File: src/rtl/vadr_sequencer.sv
// Emits a run of consecutive 4 KiB page virtual addresses, stepping across the
// canonical hole of SV39/SV48 so every emitted address stays canonical.
module vadr_sequencer #(
    parameter int XLEN        = 64,
    parameter int SVMODE_BITS = 4,
    parameter int CNT_BITS    = 20
) (
    input  logic                   clk,
    input  logic                   reset_n,
    input  logic [SVMODE_BITS-1:0] SATP_MODE,
    input  logic [XLEN-1:0]        StartVAdr,
    input  logic [CNT_BITS-1:0]    PageCount,
    input  logic                   Start,
    input  logic                   Abort,
    input  logic                   VAdrReady,
    output logic                   VAdrValid,
    output logic [XLEN-1:0]        VAdr,
    output logic                   Busy,
    output logic                   Done,
    output logic                   StartFault,
    output logic [1:0]             dbg_state_o
);

    // Handshake: a page address is transferred on every rising edge where
    // VAdrValid and VAdrReady are both high; VAdr is held while VAdrValid=1 and
    // VAdrReady=0, and VAdrValid never drops without a transfer except on Abort.

    localparam logic [SVMODE_BITS-1:0] MODE_SV39 = SVMODE_BITS'(8);
    localparam logic [SVMODE_BITS-1:0] MODE_SV48 = SVMODE_BITS'(9);

    typedef enum logic [1:0] {
        IDLE = 2'd0,
        RUN  = 2'd1,
        FIN  = 2'd2
    } state_t;

    state_t              state_q;
    logic                sv48_q;
    logic [XLEN-1:0]     vadr_q;
    logic [CNT_BITS-1:0] cnt_q;
    logic                valid_q;
    logic                busy_q;
    logic                done_q;
    logic                fault_q;

    logic [XLEN-1:0] aligned_d;
    logic [XLEN-1:0] next_vadr_d;
    logic            canon39_d;
    logic            canon48_d;
    logic            start_ok_d;

    assign aligned_d  = StartVAdr & ~XLEN'(12'hFFF);
    assign canon39_d  = (&StartVAdr[63:38]) | ~(|StartVAdr[63:38]);
    assign canon48_d  = (&StartVAdr[63:47]) | ~(|StartVAdr[63:47]);
    assign start_ok_d = ((SATP_MODE == MODE_SV39) && canon39_d) ||
                        ((SATP_MODE == MODE_SV48) && canon48_d);

    // The top of the lower canonical half jumps to the bottom of the upper half;
    // the all-ones page wraps to zero through the ordinary add.
    always_comb begin
        next_vadr_d = vadr_q + XLEN'(64'h1000);
        if (!sv48_q && vadr_q == XLEN'(64'h0000_003F_FFFF_F000))
            next_vadr_d = XLEN'(64'hFFFF_FFC0_0000_0000);
        else if (sv48_q && vadr_q == XLEN'(64'h0000_7FFF_FFFF_F000))
            next_vadr_d = XLEN'(64'hFFFF_8000_0000_0000);
    end

    always_ff @(posedge clk or negedge reset_n) begin
        if (!reset_n) begin
            state_q <= IDLE;
            sv48_q  <= 1'b0;
            vadr_q  <= '0;
            cnt_q   <= '0;
            valid_q <= 1'b0;
            busy_q  <= 1'b0;
            done_q  <= 1'b0;
            fault_q <= 1'b0;
        end else begin
            done_q  <= 1'b0;
            fault_q <= 1'b0;
            case (state_q)
                IDLE: begin
                    if (Start && !Abort) begin
                        if (!start_ok_d) begin
                            fault_q <= 1'b1;
                        end else begin
                            sv48_q <= (SATP_MODE == MODE_SV48);
                            vadr_q <= aligned_d;
                            cnt_q  <= PageCount;
                            busy_q <= 1'b1;
                            if (PageCount == '0) begin
                                state_q <= FIN;
                                done_q  <= 1'b1;
                            end else begin
                                state_q <= RUN;
                                valid_q <= 1'b1;
                            end
                        end
                    end
                end
                RUN: begin
                    if (Abort) begin
                        state_q <= IDLE;
                        valid_q <= 1'b0;
                        busy_q  <= 1'b0;
                        cnt_q   <= '0;
                    end else if (VAdrReady) begin
                        if (cnt_q == CNT_BITS'(1)) begin
                            state_q <= FIN;
                            valid_q <= 1'b0;
                            done_q  <= 1'b1;
                            cnt_q   <= '0;
                        end else begin
                            cnt_q  <= cnt_q - CNT_BITS'(1);
                            vadr_q <= next_vadr_d;
                        end
                    end
                end
                FIN: begin
                    state_q <= IDLE;
                    busy_q  <= 1'b0;
                end
                default: begin
                    state_q <= IDLE;
                    valid_q <= 1'b0;
                    busy_q  <= 1'b0;
                end
            endcase
        end
    end

    assign VAdrValid   = valid_q;
    assign VAdr        = vadr_q;
    assign Busy        = busy_q;
    assign Done        = done_q;
    assign StartFault  = fault_q;
    assign dbg_state_o = state_q;

endmodule

File: config.mk
export PLATFORM = ihp-sg13g2
export DESIGN_NAME = vadr_sequencer
export DESIGN_NICKNAME = d
export VERILOG_FILES = /design/src/rtl/vadr_sequencer.sv
export SDC_FILE = /design/constraint.sdc
export NUM_CORES = 1
export LEC_CHECK = 0
export BUFFER_PORTS_ARGS = -buffer_cell sg13g2_buf_2
export CAP_MARGIN = 20
export CORE_MARGIN = 20
export CORE_UTILIZATION = 55
export DETAILED_ROUTE_END_ITERATION = 6
export GPL_TIMING_DRIVEN = 1
export MAX_ROUTING_LAYER = Metal4
export PLACE_DENSITY = 0.83
export RECOVER_POWER = 50
export SLEW_MARGIN = 10
export SYNTH_ARGS = -nofsm -noshare
export SYNTH_HDL_FRONTEND = slang
export SYNTH_SLANG_ARGS = --single-unit
File: constraint.sdc
create_clock -name clk -period 3.64 [get_ports clk]
set_input_delay 0.364 -clock clk [delete_from_list [all_inputs] [get_ports clk]]
set_output_delay 0.364 -clock clk [all_outputs]
set_load 0.1 [all_outputs]
**Word-level counts from Yosys, hierarchy flattened**

Index checks and enable logic that the tools add are counted.

- Word-level logic and storage cells: 94
- Bits in registers: 91
- Output and inout port bits: 70
- Input port bits: 93

- $add $sub $neg: 2
- Multiplexer cells: 42
- Reductions and logical operators: 21
- Equal/unequal tests: 16
- Bitwise logic cells: 5

Operators with widths:

| kind | count |
|---|---|
| $mux 64 | 7 |
| $pmux 64 s2 | 1 |
| $mux 20 | 5 |
| $add 64x13->64 const B | 1 |
| $eq 64x38->1 const B | 1 |
| $eq 64x47->1 const B | 1 |
| $pmux 20 s2 | 1 |
| $reduce_and 26->1 | 1 |
| $reduce_or 26->1 | 1 |
| $eq 20x1->1 const B | 1 |
| $logic_not 20->1 | 1 |
| $sub 20x1->20 const B | 1 |
| $mux 1 | 18 |
| $reduce_and 17->1 | 1 |
| $reduce_or 17->1 | 1 |
| $ne 2x2->1 const B | 7 |
| $mux 2 | 6 |
| $reduce_and 6->1 | 2 |
| $eq 4x4->1 const B | 2 |
| $reduce_and 4->1 | 2 |
| $ne 3x3->1 const B | 2 |
| $reduce_and 3->1 | 2 |
| $logic_and 1x1->1 | 5 |
| $pmux 1 s2 | 2 |
| 10 further kinds | 14 |

**Logic depth before layout (Yosys ltp)**

Gate-level depths: netlist of run 1.

- Depth in word-level cells: 8
- Gate-level depth with buffers: 12
- Gate-level depth less buffers: 7

**Worst setup path after synthesis of run 1**

OpenSTA, ideal clock, no wires.

- Kind: reg2reg
- Start: reg vadr_q[12], in the netlist VAdr[12]
- End: reg vadr_q[43], in the netlist VAdr[43]
- Path slack: 1.784 ns
- Library setup time: 0.131 ns
- Data required time: 3.509 ns
- Arrival: 1.725 ns
- Cell stages (with the launch flop): 13
- Clock period less this slack: 1.856 ns
- Buffers on the path: 5
- Cells stage by stage: dfrbpq_1 -> and3_1 -> buf_2 -> and3_2 -> buf_8 -> nand4_1 -> buf_4 -> or2_1 -> buf_2 -> or2_1 -> buf_1 -> o21ai_1 -> a22oi_1

- Cells in the longest elaborated chain, start to end: 8
- Elaborated cells on any way between the ends: 11
- Those cells by class: add/sub: 1; eq/ne: 2; mux: 6; reduce/logical: 2

RTL lines:

| item | RTL line | RTL |
|---|---|---|
| from (decl) | 39 | `logic [XLEN-1:0] vadr_q;` |
| from (signal assigned) | 88 | `vadr_q <= aligned_d;` |
| from (signal assigned) | 115 | `vadr_q <= next_vadr_d;` |
| branches (longest 3 deep; another with $add 64x13->64) | - |  |
| $mux 64 * | 62 | `if (!sv48_q && vadr_q == XLEN'(64'h0000_003F_FFFF_F000))` |
| $mux 64 * | 108 | `if (cnt_q == CNT_BITS'(1)) begin` |
| $mux 64 * | 107 | `end else if (VAdrReady) begin` |
| $mux 64 * | 102 | `if (Abort) begin` |
| $pmux 64 s2 * | 81 | `case (state_q)` |

Every way passes the cells marked *. The select of a mux whose other input is x is not followed.
A chain may end at the register's enable or synchronous reset.

**Worst setup path after layout of run 1**

- Start: reg cnt_q[11]
- End: reg vadr_q[17], in the netlist VAdr[17]

- Cells in the longest elaborated chain, start to end: 3

RTL lines:

| item | RTL line | RTL |
|---|---|---|
| from (decl) | 40 | `logic [CNT_BITS-1:0] cnt_q;` |
| from (signal assigned) | 89 | `cnt_q <= PageCount;` |
| from (signal assigned) | 114 | `cnt_q <= cnt_q - CNT_BITS'(1);` |
| $eq 20x1->1 | 108 |  |
| $ne 2x2->1 (no line) | - |  |
| $reduce_and 6->1 (no line) | - |  |

No other way between the ends.

==> results list, run 1 <==
* Crit path arrival time: 2.47 ns
- In this run, CTS created clock tree buffers numbering 17.
- Cells along the critical path: nor3_1, nand3b_1, nor4_2, nand3b_1, nand3_1, buf_1, buf_1, buf_1, buf_1, o21ai_1, a22oi_1
- The routed layout has 6,029 vias.
* Slowest stage cell, crit path: sg13g2_nand3b_1
- In the routed design, unresolved DRC markers number 0.
- Hold Path Sink: VAdr[12]
- The core region is 17,100 um^2.
- Cells with a size suffix above 1 make up 16.3% of the layout.
* Worst Hold Depth: 3
- The most common cell in the synthesized netlist is sg13g2_o21ai_1.
- The finished layout holds 860 standard cells, fillers aside.
* Period utilisation layout: 62.0%
- Net switching is 20.5% of the power.
- Die area: between 30,000 and 40,000 um^2
- A synthesized cell averages ~14 um^2.
- Worst hold path class: input pin to flop
- Final wirelength: between 20 and 25 mm
* Boundary pin count: 163
- Most instantiated cells after synthesis: sg13g2_o21ai_1 (131), sg13g2_dfrbpq_1 (79), sg13g2_inv_1 (53)
- Sequential element share of the synthesized area: between 30% and 40%
* Number of cell rows: 34
- Detailed router's first-iteration violation count: 588
- After detailed routing, the average wire length per cell comes to 28.2 um.
- At the pin with the least slew margin, the transition time is slightly below 0.5 ns.
* Share of Yosys cell area claimed by the top area cell type: 39.4%
- Setup Fix Bufs, Post-CTS: 0
- Across the routed clock network, the largest skew measured is 0.00844 ns.
* Total negative setup slack: 0 ns
- Counting I/O delays and the setup requirement, the final critical path takes around 2.3 ns.
* Combined global-route utilization of all metal layers: 14.8%
* Worst setup EP type: flop
- Clk Tree Root Cell: sg13g2_buf_4
- Startpoint of the worst-slack reg-to-reg timing path: cnt_q[11]
* Number of H-tree levels: 4
* Port Buffers: 138
- The first global-routing pass estimated 37.9 mm of wire.
- Post-DP HPWL: slightly below 20 mm
- Data required time at the worst endpoint: slightly below 4 ns
- In the post-synthesis netlist, the biggest area contributors are sg13g2_dfrbpq_1 (39%), sg13g2_o21ai_1 (12%), sg13g2_a22oi_1 (5.3%).
* Unrepaired setup endpoints after global routing: no
- Sequential cells burn 60.5% of the power.
- The later pin in the worst-skew pair is clocked with a latency of approximately 0.34 ns.
- The worst path meets setup with roughly 1.4 ns of slack.
- In this design, the stage delay of the slowest critical-path cell is 0.33 ns.
- Total placed cells including tap cells: 842
* Area growth, synth to finish: 13.9%
* Ys flop type: sg13g2_dfrbpq_1
* Vias per std cell: 7.01
* Hold_sp: StartVAdr[12]
* Clock buffer depth: 2
- The repair_antennas step left the layout with diodes totalling 0.
* Final #Nets: 954
* Library cell with the largest summed area after synthesis: sg13g2_dfrbpq_1
* Setup CP Type: flop to flop
- Maximum number of pins on one net before global-route repair: 17
- After synthesis, the netlist uses 36 different library cells.
* Max Slew Vio Count: 0
- Synthesis produced ~700 cells.
- Timing analysis after detailed placement gives a worst setup slack of between 1 and 1.5 ns.
- Net Switching: 0.398 mW
- Power Total: 1.95 mW
- The flow ran to the end, but the final reports show violations.
- Setup violations remaining at the end of the flow were counted as 0.
- After global routing the overflow that remains totals 0.
- Hold violation total from the final report: 0
- In this run the worst path has a maximum fanout of 8.
- The endpoint identified for the worst register-to-register timing path is VAdr[17].
- Width of the die: roughly 170 um
- Number of max-fanout violations in the final report: 1
- Counting flops and latches in the post-synthesis netlist gives around 80.
- Measured in cells, the most critical reg-to-reg path has a length of 11.
- # Taps: 0
- Hold_buf cts: 0
- FF-to-FF setup slack: 1.38 ns
- TritonRoute pass-1 iters: 5
- Lkg Pwr: 426 nW
- Total number of yosys warnings: 1
- By instance count, the cell type seen most on the critical path is sg13g2_buf_1.
- CP Launch Type: flop
- Summing every instance area after synthesis gives 9820 um^2.
- The number of global-route vias before repair was around 5.7k.
- In this run the vertical extent of the chip is 174 um.
* Global placement routability congestion: 0.688
* Sink count of the clock tree: approximately 80
* Combinational group share of total power: 10.6%
* Antenna violations before repair: 0
- Grouping stages by cell kind, the critical path spends the most delay in simple AND/OR/NAND/NOR gates.
- For this design the ratio of total power to cell area is 174 nW/um^2.
- Clock-pin slew was measured on the worst setup and hold paths at 0.03 ns.
* Rel. slew slack: 80.5%
- The number of gates resized after CTS was 0.
- The internal portion of the total power is 1.55 mW.
- Fill cells in the final layout number 923.
- Timing would allow up to roughly 0.44 GHz.
- Clock network fraction of design power: between 20 and 30%
* IR drop worst, VDD: 4.35 mV
- The critical path contains buffers and inverters numbering 4 combined.
* Antenna-violating nets left: 0
* Max-capacitance violation count: 0
* Initial Util: 57.3%
- Failing checks: max-fanout violations
* TritonCTS clock tree: done
* Worst hold-check slack: ~0.21 ns
==> placed cells by master, fill, tap and decap left out, types with 27 or more instances in the layout <==
cell and count:
sg13g2_a21oi_1 50, sg13g2_inv_1 54, sg13g2_nand2_1 39, sg13g2_dfrbpq_1 79, sg13g2_buf_2 108, sg13g2_nor2_1 30
sg13g2_o21ai_1 131, sg13g2_buf_1 88, sg13g2_a22oi_1 48, sg13g2_nand3_1 27
==> kinds of logic (layout without fill, tap and decap cells) <==
logic type | Yosys count | in the layout | synth area share [%]
flip-flops | 79 | 79 | 39.4
other | 1 | 12 | 0.0739
AND/OR/NAND/NOR | 248 | 248 | 24.7
buffers and inverters | 124 | 267 | 10.4
multiplexers | 2 | 2 | 0.370
AO/OA/AOI/OAI | 252 | 252 | 25.1
==> state kept, by name, indices dropped and copies added (netlist names) <==
| name | flops |
|---|---|
| VAdrValid | 1 |
| Done | 1 |
| dbg_state_o | 2 |
| cnt_q | 20 |
| sv48_q | 1 |
| StartFault | 1 |
| Busy | 1 |
| VAdr | 52 |
==> layer usage <==
metal,vias up,routed length [um],track usage (%)
Metal5,-,0,-
Metal4,0,1900,0.119
Metal3,357,9930,14.9
Metal2,2785,12500,29.4
Metal1,2887,-,-
==> worst max-delay path by stage <==
stage	startpoint	end	slack (ns)	cells after the start
after floorplan	VAdr[12]	VAdr[43]	1.78	12
after global placement	StartVAdr[53]	VAdr[19]	1.42	12
after detailed placement	StartVAdr[56]	VAdr[17]	1.33	12
after CTS	cnt_q[11]	VAdr[17]	1.38	11
after global routing	cnt_q[11]	VAdr[19]	1.22	11
final	cnt_q[11]	VAdr[17]	1.38	11
==> power by group through the flow <==
stage	registers (mW)	clock network [mW]	logic, mW
after floorplan	1.25	0	0.0673
after global placement	1.19	0	0.202
after detailed placement	1.19	0	0.206
after CTS	1.18	0.568	0.206
after global routing	1.18	0.597	0.217
final	1.18	0.562	0.206
==> layout make-up <==
class	count	area (um^2)	area share, %
Tie cell	12	87.1	0.779
Timing Repair Buffer	196	1620	14.5
Sequential cell	79	3870	34.6
Multi-Input combinational cell	502	4920	44.0
Clock inverter	1	5.44	0.0487
Clock buffer	17	392	3.50
Inverter	53	288	2.58
==> metrics by stage <==
step                      util (%)  cell area [um^2]
after floorplan                  -              9900
after CTS                     65.5             11200
after global placement        63.2             10800
final                         65.2             11200
after detailed placement      63.2             10800
after global routing          65.2             11200
==> tightest hold or removal path, delay by kind of cell <==
family | cells | cell delay [ns]
buffers and inverters | 1 | 0.06
and+or+nand+nor | 2 | 0.09
(Power assumes the default switching activity.)
==> inputs of run 2 (changes only) <==
Settings changed: CORE_UTILIZATION 55 to 49, PLACE_DENSITY 0.83 to 0.78.
Clock period 3.64 ns to 2 ns, I/O delays scaled along.
==> run 2 against run 1 <==
  * The run still ends with max-fanout violations unresolved
  * Cell count up 2.6%
  * Flip-flop and latch count did not move
  * Sequential power is 82% higher
  * Clock power increased to 3.1 times the previous value
  * Combinational power rose by 83%
  * Wire length is 5.7% higher
  * Core utilization decreased by 4.0 points
  * Design area grew 5.2%
  * Non-clock buffer count grew 22
==> results list, run 2 (same netlist as run 1, synthesis figures left out) <==
- Vias per std cell: 6.90 (was 7.01)
- Shortest period the worst path allows: 1.92 ns (was 2.26 ns)
- The number of buffers added for setup after CTS came to 0 (unchanged).
- Metal4 Wirelength: 2.03 mm (was 1.90 mm)
- The wire length of the first global-routing pass is 38.8 mm (was 37.9 mm).
- Combined global-route utilization of all metal layers: 14.1% (was 14.8%)
- The number of placement rows came to 36 (was 34).
- Number of buffers created by CTS: 17 (unchanged)
- The maximum number of pins on one net before global-route repair came to 17 (unchanged).
* Slowest stage cell, crit path: sg13g2_nor4_1 (was sg13g2_nand3b_1)
- The average wire per cell in the routed design was 29.1 um (was 28.2 um).
* Number of gates given a new drive strength after cts: 0 (unchanged)
- FF/Latch Area: 3870 um^2 (unchanged)
* Worst setup EP type: flop (unchanged)
* Clk Latency, worst-skew pair: 0.30 ns (was 0.34 ns)
* IR drop worst, VDD: 12.0 mV (was 4.35 mV)
- Final wirelength: 25.7 mm (was 24.3 mm)
- Clk Tree Root Cell: sg13g2_buf_8 (was sg13g2_buf_4)
- Max-capacitance violation count: 0 (unchanged)
- The worst clock skew on the final layout was 0.00503 ns (was 0.00844 ns).
* Failing checks: max-fanout violations (unchanged)
- Via count of the first global-routing pass: 5,739 (was 5,695)
* TritonRoute pass-1 iters: 5 (unchanged)
- The flip-flop count of the largest register after layout is 52 (unchanged).
- Chip Height: 182 um (was 174 um)
- Post-DP HPWL: 20.5 mm (was 19.6 mm)
* Number of endpoints failing setup at the final stage: 0 (unchanged)
- Max Slew Vio Count: 0 (unchanged)
- The fraction of the cycle the final worst path needs is 95.9% (was 62.0%).
- Unrepaired setup endpoints after global routing: no (unchanged)
- Number of inserted diodes: 0 (unchanged)
* Worst hold path class: input pin to flop (unchanged)
- The Metal2 layer wirelength in the final routing was 12.7 mm (was 12.5 mm).
* Final #Nets: 976 (was 954)
- The number of vias in the routed layout came to 6,087 (was 6,029).
- The port buffer count is 138 (unchanged).
- Achievable frequency: 0.521 GHz (was 0.443 GHz)
* Data required time at the worst endpoint: 2.16 ns (was 3.85 ns)
- Placed inst area: 11,100 um^2 (was 10,800 um^2)
* Area growth, synth to finish: 19.8% (was 13.9%)
- The width of the die came to 182 um (was 174 um).
* TritonCTS clock tree: done (unchanged)
- The number of antenna violations at the first check in global routing is 0 (unchanged).
- CP max FO: 7 (was 8)
- Most common library cell in the layout ignoring fill and taps: sg13g2_o21ai_1 (unchanged)
- Core region area: 19,200 um^2 (was 17,100 um^2)
* # Taps: 0 (unchanged)
- Boundary pin count: 163 (unchanged)
- Setup CP Type: flop to flop (unchanged)
* Global placement routability congestion: 0.688 (about the same)
- Result of the run: finished, violations left (unchanged).
- The post-route DRC violation count was 0 (unchanged).
- DR WL Metal3: 10.9 mm (was 9.93 mm)
- Detailed router's first-iteration violation count: 575 (was 588)
* Power Density: 361 nW/um^2 (was 174 nW/um^2)
- The longest individual stage delay on the worst path was 0.28 ns (was 0.33 ns).
- The multi-input logic area is 4920 um^2 (unchanged).
* Remaining global-route overflow: 0 (unchanged)
* Initial Util: 51.1% (was 57.3%)
- Lkg Pwr: 537 nW (was 426 nW)
* Clock buffer depth: 2 (unchanged)
* Crit path arrival time: 2.08 ns (was 2.47 ns)
- The H-tree depth came to 4 (unchanged).
- Highest-count cells in the layout ignoring fill and taps: sg13g2_o21ai_1 (131), sg13g2_buf_2 (114), sg13g2_buf_1 (98) (was sg13g2_o21ai_1 (131), sg13g2_buf_2 (108), sg13g2_buf_1 (88))
* Post-CTS clock slew at the launch and capture registers of the worst setup and hold paths: 0.03 ns (about the same)
- Die area: 33,000 um^2 (was 30,100 um^2)
- Sink count of the clock tree: 79 (unchanged)
* Rel. slew slack: 82.7% (was 80.5%)
- Antenna-violating nets left: 0 (unchanged)
- The final hold violation count is 0 (unchanged).
- Cells along the critical path: nor4_1, nand4_1, nor4_1, a21o_1, nor2_1, buf_1, a21o_1, a22oi_1 (was nor3_1, nand3b_1, nor4_2, nand3b_1, nand3_1, buf_1, buf_1, buf_1, buf_1, o21ai_1, a22oi_1).
- CP Launch Type: flop (unchanged)
* Hold_buf cts: 0 (unchanged)
- Layout cell share with drive strength beyond 1: 17.2% (was 16.3%)
- The setup total negative slack came to 0 ns (unchanged).
* Highest metal layer used by the detailed router: Metal4 (unchanged)
- The slew at the pin with the worst max-slew slack was 0.433 ns (was 0.488 ns).
- The number of inserted filler cells in the final layout was 1,026 (was 923).
* Number of max-fanout violations in the final report: 1 (unchanged)
- The final design area excluding fillers is 11,800 um^2 (was 11,200 um^2).
==> run 2: cell types whose count changed in the layout (fill, tap and decap cells not counted), sizes merged <==
| cell | before | now |
|---|---|---|
| buf | 213 | 235 |
==> run 2: where the power goes <==
part	switching [mW]	internal, mW
Sequential	0.0276	2.12
Clock	0.531	1.20
Combinational	0.279	0.0983
==> run 2: worst paths after layout <==
check	start	endpoint	slack, ns	cells after the start
setup / recovery	VAdr[61]	VAdr[62]	0.08	8
hold / removal	StartVAdr[12]	VAdr[12]	0.09	3
setup reg to reg	VAdr[61]	VAdr[62]	0.08	8
hold reg to reg	Busy	Busy	0.29	2
max in group asynchronous	reset_n	VAdr[51]	1.08	4
min in group asynchronous	reset_n	VAdr[32]	0.22	1
==> run 2: area by class of cell <==
type,instances,area share [%]
Clock buffer,17,6.37
Clock inverter,1,0.0463
Inverter,53,2.45
Tie cell,12,0.740
Multi-Input combinational cell,502,41.9
Sequential cell,79,32.9
Timing Repair Buffer,218,15.7
==> run 2: per-layer routing <==
metal | track usage (%) | vias up
Metal2 | 26.3 | 2791
Metal4 | 0.473 | 0
Metal3 | 15.1 | 358
Metal1 | - | 2938
Metal5 | - | -
==> run 2: stage by stage <==
| step | utilization (%) | setup slack [ns] | total power [mW] | hold slack, ns | cells |
|---|---|---|---|---|---|
| after floorplan | - | 0.144 | 2.40 | 0.268 | 717 |
| after CTS | 61.5 | 0.122 | 4.27 | 0.0864 | 882 |
| final | 61.3 | 0.0816 | 4.25 | 0.0935 | 882 |
| after global routing | 61.3 | 0.00342 | 4.35 | 0.0729 | 882 |
| after global placement | 57.6 | 0.202 | 2.53 | 0.282 | 864 |
| after detailed placement | 57.6 | 0.130 | 2.54 | 0.292 | 864 |
==> run 2: worst max-delay path, delay by kind of cell (launching register included) <==
family,cells,cell delay [ns]
DFF,1,0.23
AOI/OAI and AO/OA,3,0.50
and+or+nand+nor,4,0.90
buffers and inverters,1,0.15
==> inputs of run 3 (changes only) <==
Settings changed: CORE_UTILIZATION 49 to 55, PLACE_DENSITY 0.78 to 0.83.
Clock period 2 ns to 1.8 ns, I/O delays scaled along.
==> run 3 against run 2 <==
  * The run still ends with max-fanout violations unresolved
  * Hold slack got worse by 0.062 ns
  * Via count rose by 1.2%
  * Setup slack better by 0.020 ns
  * Combinational power rose by 12%
  * Largest cell class unchanged
  * Largest power group unchanged
  * Highest routed layer unchanged
==> results list, run 3 (same netlist as run 1, synthesis figures left out) <==
- Result of the run: finished, violations left (unchanged)
- Failing checks: max-fanout violations (unchanged).
- Hold violation total from the final report: 0 (unchanged)
- The cell at the root of the clock tree was sg13g2_buf_4 (was sg13g2_buf_8).
- The clock-pin slew reported for the worst setup and hold paths after clock tree synthesis is 0.04 ns (was 0.03 ns).
- The utilization of the core after routing came to 67.9% (was 61.3%).
- The number of optimization iterations in the first detailed-route pass came to 5 (unchanged).
- The hold-fix buffer count after cts is 0 (unchanged).
- The total instance count after detailed placement was 866 (was 864).
- The setup total negative slack came to 0 ns (unchanged).
- TritonCTS clock tree: done (unchanged)
- Highest-count cells in the layout ignoring fill and taps: sg13g2_o21ai_1 (131), sg13g2_buf_1 (122), sg13g2_buf_2 (113) (was sg13g2_o21ai_1 (131), sg13g2_buf_2 (114), sg13g2_buf_1 (98)).
* Detailed router's first-iteration violation count: 612 (was 575)
- Power Total: 4.06 mW (was 4.25 mW)
- Design area: 11,600 um^2 (was 11,800 um^2)
- The peak supply drop came to 7.01 mV (was 12.0 mV).
* Area growth, synth to finish: 18.6% (was 19.8%)
* Number of max-fanout violations in the final report: 1 (unchanged)
* Post-DP HPWL: 20.4 mm (was 20.5 mm)
- Global-route wire length before repair: 39.6 mm (was 38.8 mm)
- Maximum number of pins on one net before global-route repair: 17 (unchanged)
- Area of combinational cells with multiple inputs: 4940 um^2 (was 4920 um^2)
- The shortest period the worst path allows came to 1.70 ns (was 1.92 ns).
* Number of H-tree levels: 4 (unchanged)
* Slew at the pin with the worst max-slew slack: 0.456 ns (was 0.433 ns)
- CP Launch Type: flop (unchanged)
- Number of standard cells in the layout, taps in and fillers out: 906 (was 882)
- The worst setup slack before clock tree synthesis was 0.0357 ns (was 0.130 ns).
- The fraction of layout cells with a size suffix above 1 came to 18.3% (was 17.2%).
- The fraction of the cycle the final worst path needs is 94.4% (was 95.9%).
- Max Slew Vio Count: 0 (unchanged)
* Number of fill cells: 862 (was 1,026)
* Hold_sp: StartVAdr[12] (unchanged)
* Combined global-route utilization of all metal layers: 15.5% (was 14.1%)
- The leakage power came to 412 nW (was 537 nW).
- Number of DRC violations after detailed routing: 0 (unchanged)
* # Taps: 0 (unchanged)
- The power density of the placed cells came to 349 nW/um^2 (was 361 nW/um^2).
- The number of buffers created by CTS is 17 (unchanged).
- Number of cell rows: 34 (was 36)
- Number of endpoints failing setup at the final stage: 0 (unchanged)
- Via count: 6,162 (was 6,087)
- The port buffer count came to 138 (unchanged).
- The initial core utilization came to 57.3% (was 51.1%).
- Core region area: 17,100 um^2 (was 19,200 um^2)
* Most common library cell in the layout ignoring fill and taps: sg13g2_o21ai_1 (unchanged)
* Antenna-violating nets left: 0 (unchanged)
- The final weighted congestion of routability-driven global placement is 0.707 (was 0.688).
- Worst r2r path cells: 8 (unchanged)
- The overall overflow remaining after global route came to 0 (unchanged).
- The path type of the worst setup path was flop to flop (unchanged).
* Rel. slew slack: 81.8% (was 82.7%)
- Boundary pin count: 163 (unchanged)
* Data required time at the worst endpoint: 2.02 ns (was 2.16 ns)
* FF/Latch Area: 3890 um^2 (was 3870 um^2)
- The kind of end point of the critical path is a flop (unchanged).
- The biggest fanout along the worst timing path came to 8 (was 7).
- The number of nets in the finished design is 986 (was 976).
* Worst hold-check slack: 0.0320 ns (was 0.0935 ns)
* Post-DR wirelength/cell: 28.1 um (was 29.1 um)
- The width of the die is 174 um (was 182 um).
- The count of clock tree sinks is 79 (unchanged).
- The floorplan die area came to 30,100 um^2 (was 33,000 um^2).
- The instance area after placement is 11,100 um^2 (about the same).
* Clock buffer depth: 2 (unchanged)
- Final setup margin: 0.102 ns (was 0.0816 ns)
- Chip Height: 174 um (was 182 um)
- Final worst clock skew: 0.00642 ns (was 0.00503 ns)
- Number of inserted diodes: 0 (unchanged)
- Crit path from: VAdr[12] (was VAdr[61])
- Clk Latency, worst-skew pair: 0.34 ns (was 0.30 ns)
* Number of flip-flops under the largest register name: 52 (unchanged)
* Via count of the first global-routing pass: 5,905 (was 5,739)
- Worst hold path class: input pin to flop (unchanged)
- The data arrival time at the worst-slack endpoint came to 1.91 ns (was 2.08 ns).
* Vias per std cell: 6.80 (was 6.90)
* Startpoint of the worst-slack reg-to-reg timing path: VAdr[12] (was VAdr[61])
* Max-capacitance violation count: 0 (unchanged)
- The cell depth of the worst min-delay path is 3 (unchanged).
- The number of antenna violations at the first check in global routing is 0 (unchanged).
* Final wirelength: 25.5 mm (was 25.7 mm)
* Achievable frequency: 0.589 GHz (was 0.521 GHz)
==> run 3: metal layers <==
layer	global-route usage (%)	wire length (um)	vias to the layer above
Metal5	-	0	-
Metal4	0.433	1950	0
Metal3	15.8	10500	359
Metal2	30.2	13100	2833
Metal1	-	-	2970
==> run 3: area by class of cell <==
| class | count | area share [%] |
|---|---|---|
| clock buffer | 31 | 4.24 |
| clock inverter | 1 | 0.0467 |
| inverter | 53 | 2.48 |
| multi-input combinational | 502 | 42.5 |
| sequential | 79 | 33.4 |
| tie | 12 | 0.748 |
| timing repair buffer | 228 | 16.6 |
==> run 3: worst paths after layout <==
path	to	slack, ns
setup / recovery	VAdr[55]	0.10
hold / removal	VAdr[12]	0.03
setup reg to reg	VAdr[55]	0.10
hold reg to reg	VAdr[14]	0.30
max in group asynchronous	VAdr[47]	1.10
min in group asynchronous	VAdr[33]	0.13
==> run 3: repair_timing <==
| item | CTS | global route |
|---|---|---|
| setup endpoints to repair | 4 | 17 |
| pin swaps | 1 | 5 |
| resized for setup | 1 | 3 |
| setup buffers | 0 | 8 |
| hold endpoints to repair | 0 | 0 |
==> run 3: report_power, final <==
| group | internal, mW | switching, mW |
|---|---|---|
| Combinational | 0.110 | 0.314 |
| Sequential | 2.35 | 0.0276 |
| Clock | 0.759 | 0.498 |
==> run 3: critical path, cell delays in order (launching register included) <==
cell and delay [ns]:
sg13g2_dfrbpq_2 0.21, sg13g2_and3_1 0.20, sg13g2_and3_2 0.24, sg13g2_nand4_1 0.15, sg13g2_buf_2 0.16, sg13g2_or4_1 0.26, sg13g2_nand2b_1 0.11, sg13g2_a221oi_1 0.14
sg13g2_or2_1 0.11
